$ cat src/rtl/apb_reg_bank.sv
// APB3/APB4 slave exposing NUM_CMD read/write command registers and NUM_STAT
// read-only status words, with byte strobes, wait states and error response.
module apb_reg_bank #(
  parameter int                DATA_W      = 32,
  parameter int                ADDR_W      = 8,
  parameter int                NUM_CMD     = 4,
  parameter int                NUM_STAT    = 4,
  parameter int                STAT_BASE   = 'h40,
  parameter int                WAIT_STATES = 0,
  parameter logic [DATA_W-1:0] CMD_RESET   = '0
) (
  input  logic                       pclk,
  input  logic                       rst,
  input  logic                       psel,
  input  logic                       penable,
  input  logic                       pwrite,
  input  logic [ADDR_W-1:0]          paddr,
  input  logic [DATA_W-1:0]          pwdata,
  input  logic [DATA_W/8-1:0]        pstrb,
  output logic [DATA_W-1:0]          prdata,
  output logic                       pready,
  output logic                       pslverr,
  input  logic [NUM_STAT*DATA_W-1:0] status_value,
  output logic [NUM_CMD*DATA_W-1:0]  command_bus,
  output logic [NUM_CMD-1:0]         cmd_strobe
);

  localparam int NB = DATA_W / 8;

  typedef enum logic [1:0] {IDLE, SETUP, ACCESS} state_t;

  state_t              state;
  state_t              phase;
  logic [2:0]          wait_cnt;
  logic [ADDR_W-3:0]   addr_l;
  logic                write_l;
  logic [DATA_W-1:0]   wdata_l;
  logic [NB-1:0]       strb_l;
  logic [DATA_W-1:0]   cmd_q [NUM_CMD];
  logic [NUM_CMD-1:0]  strobe_q;
  logic [31:0]         word;
  logic [NUM_CMD-1:0]  cmd_sel;
  logic [NUM_STAT-1:0] stat_sel;
  logic                cmd_hit;
  logic                stat_hit;
  logic                done;
  logic                unused_addr_bits;

  assign unused_addr_bits = ^paddr[1:0];

  // The SETUP phase is the master's setup cycle itself, so it is decoded from
  // the bus rather than held in the state register; this keeps WAIT_STATES=0
  // at the minimum two-cycle transfer.
  always_comb begin
    phase = IDLE;
    if (state == ACCESS)        phase = ACCESS;
    else if (psel && !penable)  phase = SETUP;
  end

  always_comb begin
    word = 32'(addr_l);
    for (int i = 0; i < NUM_CMD; i++)  cmd_sel[i]  = (word == 32'(i));
    for (int j = 0; j < NUM_STAT; j++) stat_sel[j] = (word == 32'(STAT_BASE / 4 + j));
    cmd_hit  = |cmd_sel;
    stat_hit = |stat_sel;
  end

  assign done    = (state == ACCESS) && psel && (wait_cnt == 3'd0);
  assign pready  = done;
  assign pslverr = done && !(cmd_hit || (stat_hit && !write_l));

  always_comb begin
    prdata = '0;
    if (done && !write_l) begin
      for (int i = 0; i < NUM_CMD; i++)
        if (cmd_sel[i]) prdata = cmd_q[i];
      if (!cmd_hit)
        for (int j = 0; j < NUM_STAT; j++)
          if (stat_sel[j]) prdata = status_value[j*DATA_W +: DATA_W];
    end
  end

  // Setup -> access boundary: capture the transfer attributes.
  always_ff @(posedge pclk) begin
    if (phase == SETUP) begin
      addr_l  <= paddr[ADDR_W-1:2];
      write_l <= pwrite;
      wdata_l <= pwdata;
      strb_l  <= pstrb;
    end
  end

  // Access -> completion boundary: register update and one-cycle strobe.
  always_ff @(posedge pclk) begin
    if (rst) begin
      state    <= IDLE;
      wait_cnt <= '0;
      strobe_q <= '0;
      for (int i = 0; i < NUM_CMD; i++) cmd_q[i] <= CMD_RESET;
    end else begin
      strobe_q <= '0;
      case (state)
        ACCESS: begin
          if (!psel) begin
            state <= IDLE;
          end else if (wait_cnt == 3'd0) begin
            state <= IDLE;
            if (write_l)
              for (int i = 0; i < NUM_CMD; i++)
                if (cmd_sel[i]) begin
                  strobe_q[i] <= 1'b1;
                  for (int b = 0; b < NB; b++)
                    if (strb_l[b]) cmd_q[i][8*b +: 8] <= wdata_l[8*b +: 8];
                end
          end else begin
            wait_cnt <= wait_cnt - 3'd1;
          end
        end
        default: begin
          if (phase == SETUP) begin
            state    <= ACCESS;
            wait_cnt <= 3'(WAIT_STATES);
          end
        end
      endcase
    end
  end

  for (genvar i = 0; i < NUM_CMD; i++) begin : g_cmd
    assign command_bus[i*DATA_W +: DATA_W] = cmd_q[i];
  end

  assign cmd_strobe = strobe_q;

endmodule

$ cat config.mk
export PLATFORM = ihp-sg13g2
export DESIGN_NAME = apb_reg_bank
export DESIGN_NICKNAME = d
export VERILOG_FILES = /design/src/rtl/apb_reg_bank.sv
export SDC_FILE = /design/constraint.sdc
export NUM_CORES = 1
export LEC_CHECK = 0
export CELL_PAD_IN_SITES_DETAIL_PLACEMENT = 1
export CELL_PAD_IN_SITES_GLOBAL_PLACEMENT = 1
export CORE_ASPECT_RATIO = 0.9
export CORE_MARGIN = 20
export CORE_UTILIZATION = 46
export DETAILED_ROUTE_END_ITERATION = 10
export DONT_BUFFER_PORTS = 1
export GPL_TIMING_DRIVEN = 0
export HOLD_SLACK_MARGIN = 0.02
export PLACE_DENSITY = 0.76
export REMOVE_ABC_BUFFERS = 1
export SYNTH_ARGS = -nofsm -noshare
export SYNTH_HDL_FRONTEND = slang
export SYNTH_SLANG_ARGS = --single-unit
$ cat constraint.sdc
create_clock -name pclk -period 1.1 [get_ports pclk]
set_input_delay 0 -clock pclk [delete_from_list [all_inputs] [get_ports pclk]]
set_output_delay 0 -clock pclk [all_outputs]
set_load 0.01 [all_outputs]
==> impl_metrics.csv, run 1 <==
group,metric,value,unit
cts,clk_latency,380,ps
setup_path,required,1100,ps
drt,wl_metal3,27000,um
final_layout,syn_to_final_growth,40.5,%
pwr,p_seq_share,49.5,%
pwr,power_frac_comb,15.5,%
timing,finClkSkew,9.72,ps
pwr,p_clk_share,35.0,%
drt,drt_iter0_markers,583,
status,violations,"fanout limit, setup timing",
setup_path,critical_path_class,"flip-flop to output port",
timing,slew_viol_final,0,
drt,dr_wl_metal4,2300,um
die,num_rows,49,
min_path,hold_path.class,"input pin to flip-flop",
die,die_area,56800,um^2
setup_path,path_max_fanout,4,
run,max_cap_violations,0,
timing,rsz0062_at_grt,"yes",
timing,setup_violations,165,
pwr,p_int,0.0151,W
synthesis,ys_types,31,
synthesis,ys_seq_area_share,48.5,%
setup_path,critical_path.endpoint_type,"output port",
timing,fin_setup_tns,-79670,ps
pwr,p_per_area,745,nW/um^2
timing,hold_viol,0,
grt,grt_pass1_vias,8773,
drt,ant_nets,0,
synthesis,ys.flop_type,"dfrbpq_1",
status,outcome,"finished with violations",
cts,ctsHtreeMaxLevel,5,
placed_design,dp_hpwl,39500,um
timing,maxSlewHeadroom,88.3,%
cts,cts_tree,"done",
placed_design,dp_slack,-1520,ps
final_layout,final_layout_size_suffix_gt1_share,18.7,%
die,ioPinCount,343,
drt,wirelength,61900,um
placed_design,gp_congestion,0.600,
grt,grt_max_degree,71,
synthesis,yosys_warnings,1,
cts,cts-root-buf,"buf_8",
die,core,38700,um^2
synthesis,postSynthAreaPerCell,20.2,um^2
pwr,vdd_drop_max,0.0244,V
drt,drc_errors,0,
grt,antenna_found_initial,0,
synthesis,yosys_register_bits,179,
cts,clock_path_buffers,3,
drt,firstDrtPassIters,4,
die,initial_core_util,46.8,%
synthesis,synthesis.area,18100,um^2
timing,max_freq,595,MHz
final_layout,diodes,0,
timing,finalCriticalPeriod,1680,ps
setup_path,cp-start-kind,"flip-flop",
timing,fin_ws,-579,ps
grt,grt.total_usage,13.3,%
placed_design,io_buffers,0,
timing,finalCritPeriodShare,153,%
grt,grt_pass1_wl,81600,um
timing,worstMarginPinSlew,293,ps
drt,avgRoutedWirePerCell,46.4,um
pwr,leakage,936,nW
timing,drv_fanout,1,
cts,cts_buffers,49,
drt,num_vias,8555,
grt,overflow,0,
cts,clk_pin_slew,30,ps
setup_path,reg2reg_slack,-550,ps
die,n_tap_cell,0,
drt,vias_per_cell,6.41,
die,die_w,249,um
pwr,power.switching,0.00380,W
die,die_y,228,um
final_layout,num-nets-final,1500,
setup_path,cp.arrival,1680,ps
synthesis,syn_inst,896,
drt,drt-metal2-wl,32600,um
cts,numClockSinks,179,
pwr,sw_frac_of_total,20.0,%
final_layout,nFillCells,2175,
power by group through the flow:
stage               Clock [W]  Combinational, W  Sequential, W
floorplan                   0           0.00111        0.00951
global placement            0           0.00153        0.00971
detailed placement          0           0.00170        0.00940
CTS                   0.00655           0.00260        0.00935
global route          0.00692           0.00311        0.00940
finish                0.00662           0.00295        0.00938
cells by family (layout without fill, tap and decap cells):
logic type / Yosys count / count (layout) / synth area share (%)
buffers and inverters: 111 / 371 / 6.02
multiplexers: 236 / 236 / 26.3
other: 1 / 179 / 0.0401
flip-flops: 179 / 179 / 48.5
AND/OR/NAND/NOR: 261 / 261 / 13.2
AO/OA/AOI/OAI: 108 / 108 / 6.02
worst max-delay path: stages, from the launching register on:
cell and delay, ps:
dfrbpq_2 230, buf_8 100, buf_16 70, buf_1 80, buf_8 80, nor4_2 140
buf_2 150, buf_8 90, and2_2 140, a22oi_1 100, a21oi_2 120
repair_timing:
action	CTS	global route
hold endpoints to repair	175	0
gates resized for setup	265	46
setup endpoints to repair	207	208
setup buffers	80	25
pin swaps	46	41
hold buffers	115	0
path summary, 6_finish.rpt:
| kind | from | endpoint | cells past startpoint |
|---|---|---|---|
| worst max-delay path | addr_l[4]$_DFFE_PP_ | prdata[21] | 10 |
| worst min-delay path | psel | cmd_strobe[3]$_SDFF_PP0_ | 5 |
| worst max register to register | addr_l[4]$_DFFE_PP_ | cmd_q[3][4]$_SDFFCE_PN0P_ | 9 |
| worst min register to register | wait_cnt[2]$_SDFFE_PP0P_ | wait_cnt[2]$_SDFFE_PP0P_ | 1 |
state kept, by name, indices dropped and copies added, names as in the netlist:
name	count
cmd_q	128
addr_l	6
wdata_l	32
state	1
write_l	1
cmd_strobe	4
wait_cnt	3
strb_l	4
per-stage QoR:
step,instance area [um^2],util (%),power [W],std cells,hold slack [ps]
floorplan,18500,-,0.0106,994,52.7
finish,25400,65.7,0.0189,1334,57.1
detailed placement,18900,48.9,0.0111,1056,104
CTS,24900,64.3,0.0185,1307,23.3
global placement,18500,47.8,0.0112,994,98.4
global route,25400,65.7,0.0194,1334,47.1
routing by layer:
layer / vias to the layer above / share of wire (%) / GRT usage, %
Metal1: 4030 / - / -
Metal2: 4280 / 53 / 33.2
Metal3: 245 / 44 / 20.9
Metal4: 0 / 3.7 / 0.645
Metal5: - / 0 / 0
placed cells by master (no fill, tap or decap), types with 2 or more instances in the layout:
cell type      netlist  routed
mux2_1             212     212
tiehi                1     179
dfrbpq_1           179     173
dlygate4sd3_1        0     115
nor2b_1            111     107
buf_8               18      90
buf_1               40      48
inv_1               31      43
buf_16               0      41
a21oi_2              0      30
o21ai_1             30      30
nor2_1              35      30
a22oi_1             29      29
nand3_1             28      28
mux4_1              24      24
buf_2               21      21
nand2_1             22      20
and3_2               0      16
buf_4                1      12
nand2b_1            11      11
nor3_2               1      10
a221oi_1            10      10
a21oi_1             38       8
and2_1              10       6
dfrbpq_2             0       6
nor2_2               0       5
nor2b_2              1       5
and2_2               0       4
or2_2                0       3
or3_1                3       2
nand3b_1             2       2
nor4_2               1       2
or2_1                5       2
or4_1                2       2
nand2_2              0       2
final cells by class:
cell class | instances | area (um^2) | area share [%]
tie cells | 179 | 1300 | 5.11
clock buffers | 49 | 1500 | 5.92
inverters | 31 | 174 | 0.685
flip-flops and latches | 179 | 8780 | 34.5
multi-input cells | 605 | 8530 | 33.5
repair buffers | 278 | 5070 | 19.9
clock inverters | 13 | 70.8 | 0.278
synth_stat cells (all sizes together) (3+ instances only):
cell	number	area share (%)
a221oi	10	0.80
nand2	22	0.88
or3	3	0.21
a21oi	38	1.9
mux4	24	5.1
nand3	28	1.4
or2	5	0.25
mux2	212	21
a22oi	29	1.7
buf	80	5.1
and2	10	0.50
inv	31	0.93
nor2	35	1.4
o21ai	30	1.5
dfrbpq	179	48
nor3	11	0.59
nand2b	11	0.55
and3	17	1.2
nor2b	112	5.6
No activity file was read; power rests on OpenSTA's default activity.
==> run 2: changes to the inputs <==
--- a/config.mk
+++ b/config.mk
@@ -9,12 +9,11 @@
 export CELL_PAD_IN_SITES_GLOBAL_PLACEMENT = 1
 export CORE_ASPECT_RATIO = 0.9
 export CORE_MARGIN = 20
-export CORE_UTILIZATION = 46
+export CORE_UTILIZATION = 50
 export DETAILED_ROUTE_END_ITERATION = 10
 export DONT_BUFFER_PORTS = 1
 export GPL_TIMING_DRIVEN = 0
-export HOLD_SLACK_MARGIN = 0.02
-export PLACE_DENSITY = 0.76
+export PLACE_DENSITY = 0.79
 export REMOVE_ABC_BUFFERS = 1
 export SYNTH_ARGS = -nofsm -noshare
 export SYNTH_HDL_FRONTEND = slang
==> constraint.sdc (replaced) <==
create_clock -name pclk -period 1.9 [get_ports pclk]
set_input_delay 0 -clock pclk [delete_from_list [all_inputs] [get_ports pclk]]
set_output_delay 0 -clock pclk [all_outputs]
set_load 0.01 [all_outputs]
==> run 2 against run 1 <==
Against the previous run: utilization decreased by 1.9 points; first-iteration DRC count shrank 24%; the run ends with fanout limit unresolved; worst hold slack got worse by 23 ps; power shrank 45%; final cell count is 6.9% lower; clock-buffer cell count unchanged; flip-flop and latch count stayed put; critical path depth is 3 lower.
==> impl_metrics.csv, run 2 (synthesized netlist as in run 1, its figures left out) <==
group,metric,value,unit
status,outcome,"finished with violations",
status,violations,"fanout limit",
die,core,35600,um^2
setup_path,reg2reg_slack,120,ps
setup_path,r2r_cells,9,
timing,slew_viol_final,0,
placed_design,place_area,18900,um^2
setup_path,cp-start-kind,"flip-flop",
grt,metal3_usage,21.0,%
setup_path,critical_path_class,"flip-flop to output port",
cts,clk_pin_slew,30,ps
die,die_y,220,um
die,die_area,53000,um^2
grt,grt_max_degree,93,
die,n_tap_cell,0,
min_path,holdPathStages,3,
drt,dr_wl_metal4,1670,um
timing,worstMarginPinSlew,385,ps
pwr,vdd_drop_max,0.0118,V
grt,grt_pass1_vias,8206,
final_layout,diodes,0,
final_layout,final_common_cell,"mux2_1",
grt,use_metal2,32.6,%
grt,grt_use_metal4,0.440,%
grt,busiest_layer,"Metal2",
die,die_w,241,um
timing,setup_violations,0,
setup_path,required,1900,ps
timing,finalCriticalPeriod,1800,ps
min_path,hold_start,"penable",
setup_path,crit_start,"addr_l[1]$_DFFE_PP_",
pwr,p_int,0.00837,W
final_layout,largest_register_ffs,128,
final_layout,final_area,22700,um^2
setup_path,cp.arrival,1800,ps
cts,cts_tree,"done",
pwr,leakage,850,nW
final_layout,top_register,"cmd_q",
timing,maxSlewHeadroom,84.6,%
pwr,sw_frac_of_total,19.4,%
min_path,holdPathEnd,"wdata_l[15]$_DFFE_PP_",
drt,drt_iter0_markers,442,
final_layout,syn_to_final_growth,25.5,%
placed_design,io_buffers,0,
placed_design,dp_slack,-593,ps
setup_path,path_max_fanout,8,
drt,ant_nets,0,
setup_path,worstReg2RegEnd,"cmd_q[0][22]$_SDFFCE_PN0P_",
timing,fin_ws,105,ps
drt,drc_errors,0,
cts,clock_path_buffers,3,
cts,ctsHtreeMaxLevel,5,
final_layout,final_layout_size_suffix_gt1_share,11.1,%
drt,wirelength,55300,um
timing,finalCritPeriodShare,94.5,%
pwr,power.switching,0.00201,W
pwr,power_frac_comb,11.3,%
grt,grt.total_usage,13.2,%
run,max_cap_violations,0,
die,num_rows,47,
timing,drv_fanout,1,
setup_path,r2r-start,"addr_l[4]$_DFFE_PP_",
setup_path,critical_path.endpoint_type,"output port",
placed_design,gp_congestion,0.614,
timing,rsz0062_at_grt,"yes",
cts,cts_buffers,49,
placed_design,dp_hpwl,39100,um
timing,max_freq,557,MHz
die,initial_core_util,50.9,%
grt,overflow,0,
grt,antenna_found_initial,0,
pwr,p_seq_share,52.2,%
pwr,p_clk_share,36.5,%
timing,finClkSkew,4.88,ps
drt,wl_metal3,24300,um
drt,drt-metal2-wl,29300,um
die,ioPinCount,343,
drt,vias_per_cell,6.40,
cts,numClockSinks,179,
final_layout,layout_common_cells,"mux2_1, tiehi, dfrbpq_1",
timing,fin_setup_tns,0,ps
final_layout,reg_top3,"cmd_q (128), wdata_l (32), addr_l (6)",
pwr,p_per_area,457,nW/um^2
drt,avgRoutedWirePerCell,44.5,um
cts,clk_latency,370,ps
drt,num_vias,7949,
grt,grt_pass1_wl,75500,um
min_path,hold_path.class,"input pin to flip-flop",
cts,cts-root-buf,"buf_8",
timing,hold_viol,0,
drt,firstDrtPassIters,4,
final_layout,num-nets-final,1408,
[run 2: cell types whose count changed in the layout (fill, tap and decap cells not counted), sizes merged]
cell,change
dlygate4sd3,-28
buf,-64
[run 2: worst max path at each step]
stage / endpoint
floorplan: addr_l[2]$_DFFE_PP_
global placement: wdata_l[19]$_DFFE_PP_
detailed placement: prdata[7]
CTS: prdata[7]
global route: prdata[7]
finish: prdata[13]
[run 2: cell type report]
type	count	area, um^2
clock inverter	13	70.8
clock buffer	49	1500
tie	179	1300
sequential	179	8770
fill	2096	12900
timing repair buffer	186	2550
multi-input combinational	605	8340
inverter	31	174
[run 2: per-layer routing]
metal	up-vias	share of wire (%)
Metal1	3841	-
Metal2	3892	53
Metal3	214	44
Metal4	2	3.0
Metal5	-	0.034
[run 2: worst max-delay path, cell delays in order, from the launching register on]
cell and delay [ps]:
dfrbpq_2 220, buf_4 150, buf_1 230, or2_2 220, buf_4 210, nor2_1 60, or4_1 190, a21oi_1 140
[run 2: through the flow]
stage / util, % / cells / power, W / hold slack, ps
after CTS: 62.8 / 1219 / 0.0103 / 6.38
after global placement: 51.9 / 994 / 0.00649 / 97.7
final: 63.9 / 1242 / 0.0104 / 33.7
after global routing: 63.9 / 1242 / 0.0106 / 37.3
after detailed placement: 53.2 / 1054 / 0.00641 / 104
after floorplan: - / 994 / 0.00615 / 52.7
[run 2: power by group through the flow]
stage                     clock [W]  combinational [W]  sequential, W
final                       0.00379            0.00118        0.00541
after global routing        0.00396            0.00125        0.00543
after CTS                   0.00379            0.00109        0.00541
after detailed placement          0           0.000962        0.00545
after global placement            0           0.000873        0.00562
after floorplan                   0           0.000643        0.00551
[run 2: what timing repair did]
item,4_1_cts,5_1_grt
setup endpoints to repair,160,153
gates resized for setup,62,32
setup buffers,18,7
hold buffers,87,0
hold endpoints to repair,174,0
pin swaps,11,3
==> run 3: changes to the inputs <==
--- a/config.mk
+++ b/config.mk
@@ -7,7 +7,7 @@
 export LEC_CHECK = 0
 export CELL_PAD_IN_SITES_DETAIL_PLACEMENT = 1
 export CELL_PAD_IN_SITES_GLOBAL_PLACEMENT = 1
-export CORE_ASPECT_RATIO = 0.9
+export CORE_ASPECT_RATIO = 1.5
 export CORE_MARGIN = 20
 export CORE_UTILIZATION = 50
 export DETAILED_ROUTE_END_ITERATION = 10
==> run 3 against run 2 <==
Against the previous run: the flow still finishes with violations (fanout limit); maximum frequency increased by 0.71%; largest power group unchanged; critical path type is now flip-flop to flip-flop; die area increased by 0.55%; largest cell class unchanged; utilization increased by 0.75 points.
==> impl_metrics.csv, run 3 (synthesized netlist as in run 1, its figures left out) <==
group,metric,value,unit
status,outcome,"finished with violations",
status,violations,"fanout limit",
die,ioPinCount,343,
min_path,holdPathEnd,"wdata_l[28]$_DFFE_PP_",
setup_path,cp_cell_sequence,"nor3_1 -> buf_1 -> buf_1 -> nor2_1 -> dlygate4sd3_1 -> and3_1",
grt,grt_max_degree,89,
drt,dr_wl_metal4,1930,um
drt,wirelength,54600,um
setup_path,path_buf_inv,3,
pwr,vdd_drop_max,0.00623,V
timing,rsz0062_at_grt,"no",
placed_design,dp_slack,-507,ps
setup_path,path_max_fanout,8,
placed_design,dp_hpwl,39100,um
placed_design,io_buffers,0,
final_layout,syn_to_final_growth,25.5,%
setup_path,critical_path.endpoint_type,"flip-flop",
pwr,p_per_area,456,nW/um^2
timing,finalCriticalPeriod,1780,ps
cts,clk_latency,370,ps
final_layout,final_common_cell,"mux2_1",
setup_path,cp.arrival,2040,ps
setup_path,r2r-start,"state[1]$_SDFFE_PP0P_",
grt,grt_pass1_wl,75700,um
drt,num_vias,7947,
drt,vias_per_cell,6.39,
drt,avgRoutedWirePerCell,43.9,um
run,max_cap_violations,0,
drt,ant_nets,0,
final_layout,diodes,0,
setup_path,r2r_cells,6,
final_layout,top_register,"cmd_q",
grt,antenna_found_initial,0,
final_layout,largest_register_ffs,128,
die,die_w,195,um
pwr,p_total,0.0103,W
timing,worstMarginPinSlew,421,ps
die,num_rows,60,
setup_path,critPathMostFrequentCell,"buf_1",
drt,drt-metal2-wl,28600,um
die,n_tap_cell,0,
die,initial_core_util,51.5,%
timing,setup_violations,0,
die,core,35200,um^2
setup_path,crit_start,"state[1]$_SDFFE_PP0P_",
cts,cts-root-buf,"buf_8",
final_layout,layout_common_cells,"mux2_1, tiehi, dfrbpq_1",
setup_path,max_stage_delay,390,ps
pwr,leakage,824,nW
timing,drv_fanout,1,
grt,overflow,0,
min_path,hold_path.class,"input pin to flip-flop",
cts,cts_buffers,49,
setup_path,slowest_stage,"dlygate4sd3_1",
die,die_area,53300,um^2
die,die_y,273,um
cts,numClockSinks,179,
cts,clock_path_buffers,3,
drt,drt_iter0_markers,510,
cts,cts_tree,"done",
setup_path,worstReg2RegEnd,"wait_cnt[2]$_SDFFE_PP0P_",
timing,max_freq,561,MHz
timing,maxSlewHeadroom,83.2,%
timing,finalCritPeriodShare,93.8,%
drt,dr.max_layer_used,"Metal5",
timing,finClkSkew,6.44,ps
setup_path,cpLargestDelayFamily,"buffers and inverters",
placed_design,place_area,18900,um^2
setup_path,cp-start-kind,"flip-flop",
placed_design,gp_congestion,0.615,
timing,fin_setup_tns,0,ps
drt,wl_metal3,24000,um
grt,grt_pass1_vias,8117,
final_layout,reg_top3,"cmd_q (128), wdata_l (32), addr_l (6)",
final_layout,final_area,22700,um^2
min_path,holdPathStages,3,
min_path,hold_start,"penable",
grt,grt.total_usage,13.3,%
final_layout,num-nets-final,1410,
final_layout,final_layout_size_suffix_gt1_share,11.5,%
setup_path,reg2reg_slack,120,ps
setup_path,critical_path_class,"flip-flop to flip-flop",
drt,drc_errors,0,
timing,hold_viol,0,
drt,firstDrtPassIters,5,
timing,slew_viol_final,0,
timing,fin_ws,118,ps
cts,clk_pin_slew,30,ps
setup_path,required,2160,ps
cts,ctsHtreeMaxLevel,5,
-- run 3: cell types whose count changed in the layout (fill, tap and decap cells not counted), sizes merged --
cell | previous run | this run
dlygate4sd3 | 87 | 91
buf | 148 | 146
-- run 3: metrics by stage --
stage	hold WS, ps	util, %	instances
3_3_place_gp	99.8	52.5	994
2_1_floorplan	52.7	-	994
4_1_cts	39.1	63.8	1225
6_report	38.5	64.6	1244
5_1_grt	42.2	64.6	1244
3_5_place_dp	109	53.8	1056
-- run 3: area by class of cell --
type	count	area, um^2
clock inverters	13	70.8
flip-flops and latches	179	8770
inverters	31	169
repair buffers	188	2530
fillers	2072	12400
multi-input cells	605	8370
clock buffers	49	1500
tie cells	179	1300
-- run 3: worst max path at each step --
stage               depth (start not counted)                       end  slack [ps]
floorplan                                   2       addr_l[2]$_DFFE_PP_        -920
global placement                            2     wdata_l[23]$_DFFE_PP_       -2770
detailed placement                          9                prdata[10]        -510
CTS                                         8                prdata[25]           2
global route                                6  wait_cnt[2]$_SDFFE_PP0P_           4
finish                                      6  wait_cnt[2]$_SDFFE_PP0P_         120
-- run 3: what timing repair did --
action	in CTS	in global routing
hold buffers	91	0
endpoints found under the hold margin	175	0
gates resized for setup	62	26
setup buffers	18	3
endpoints found under the setup margin	153	135
pin swaps	12	5
-- run 3: tightest hold or removal path, delay by kind of cell --
kind / cells / cell delay [ps]
and+or+nand+nor: 1 / 60
muxes: 1 / 120
buffers and inverters: 1 / 160
-- run 3: per-layer routing --
metal,track usage [%],vias up
Metal5,0,-
Metal4,0.550,2
Metal3,20.1,228
Metal2,34.5,3891
Metal1,-,3826
-- run 3: power breakdown --
| group | switching, W | total (W) | internal (W) |
|---|---|---|---|
| registers | 0.000137 | 0.00542 | 0.00528 |
| logic | 0.000593 | 0.00113 | 0.000540 |
| clock network | 0.00128 | 0.00380 | 0.00252 |
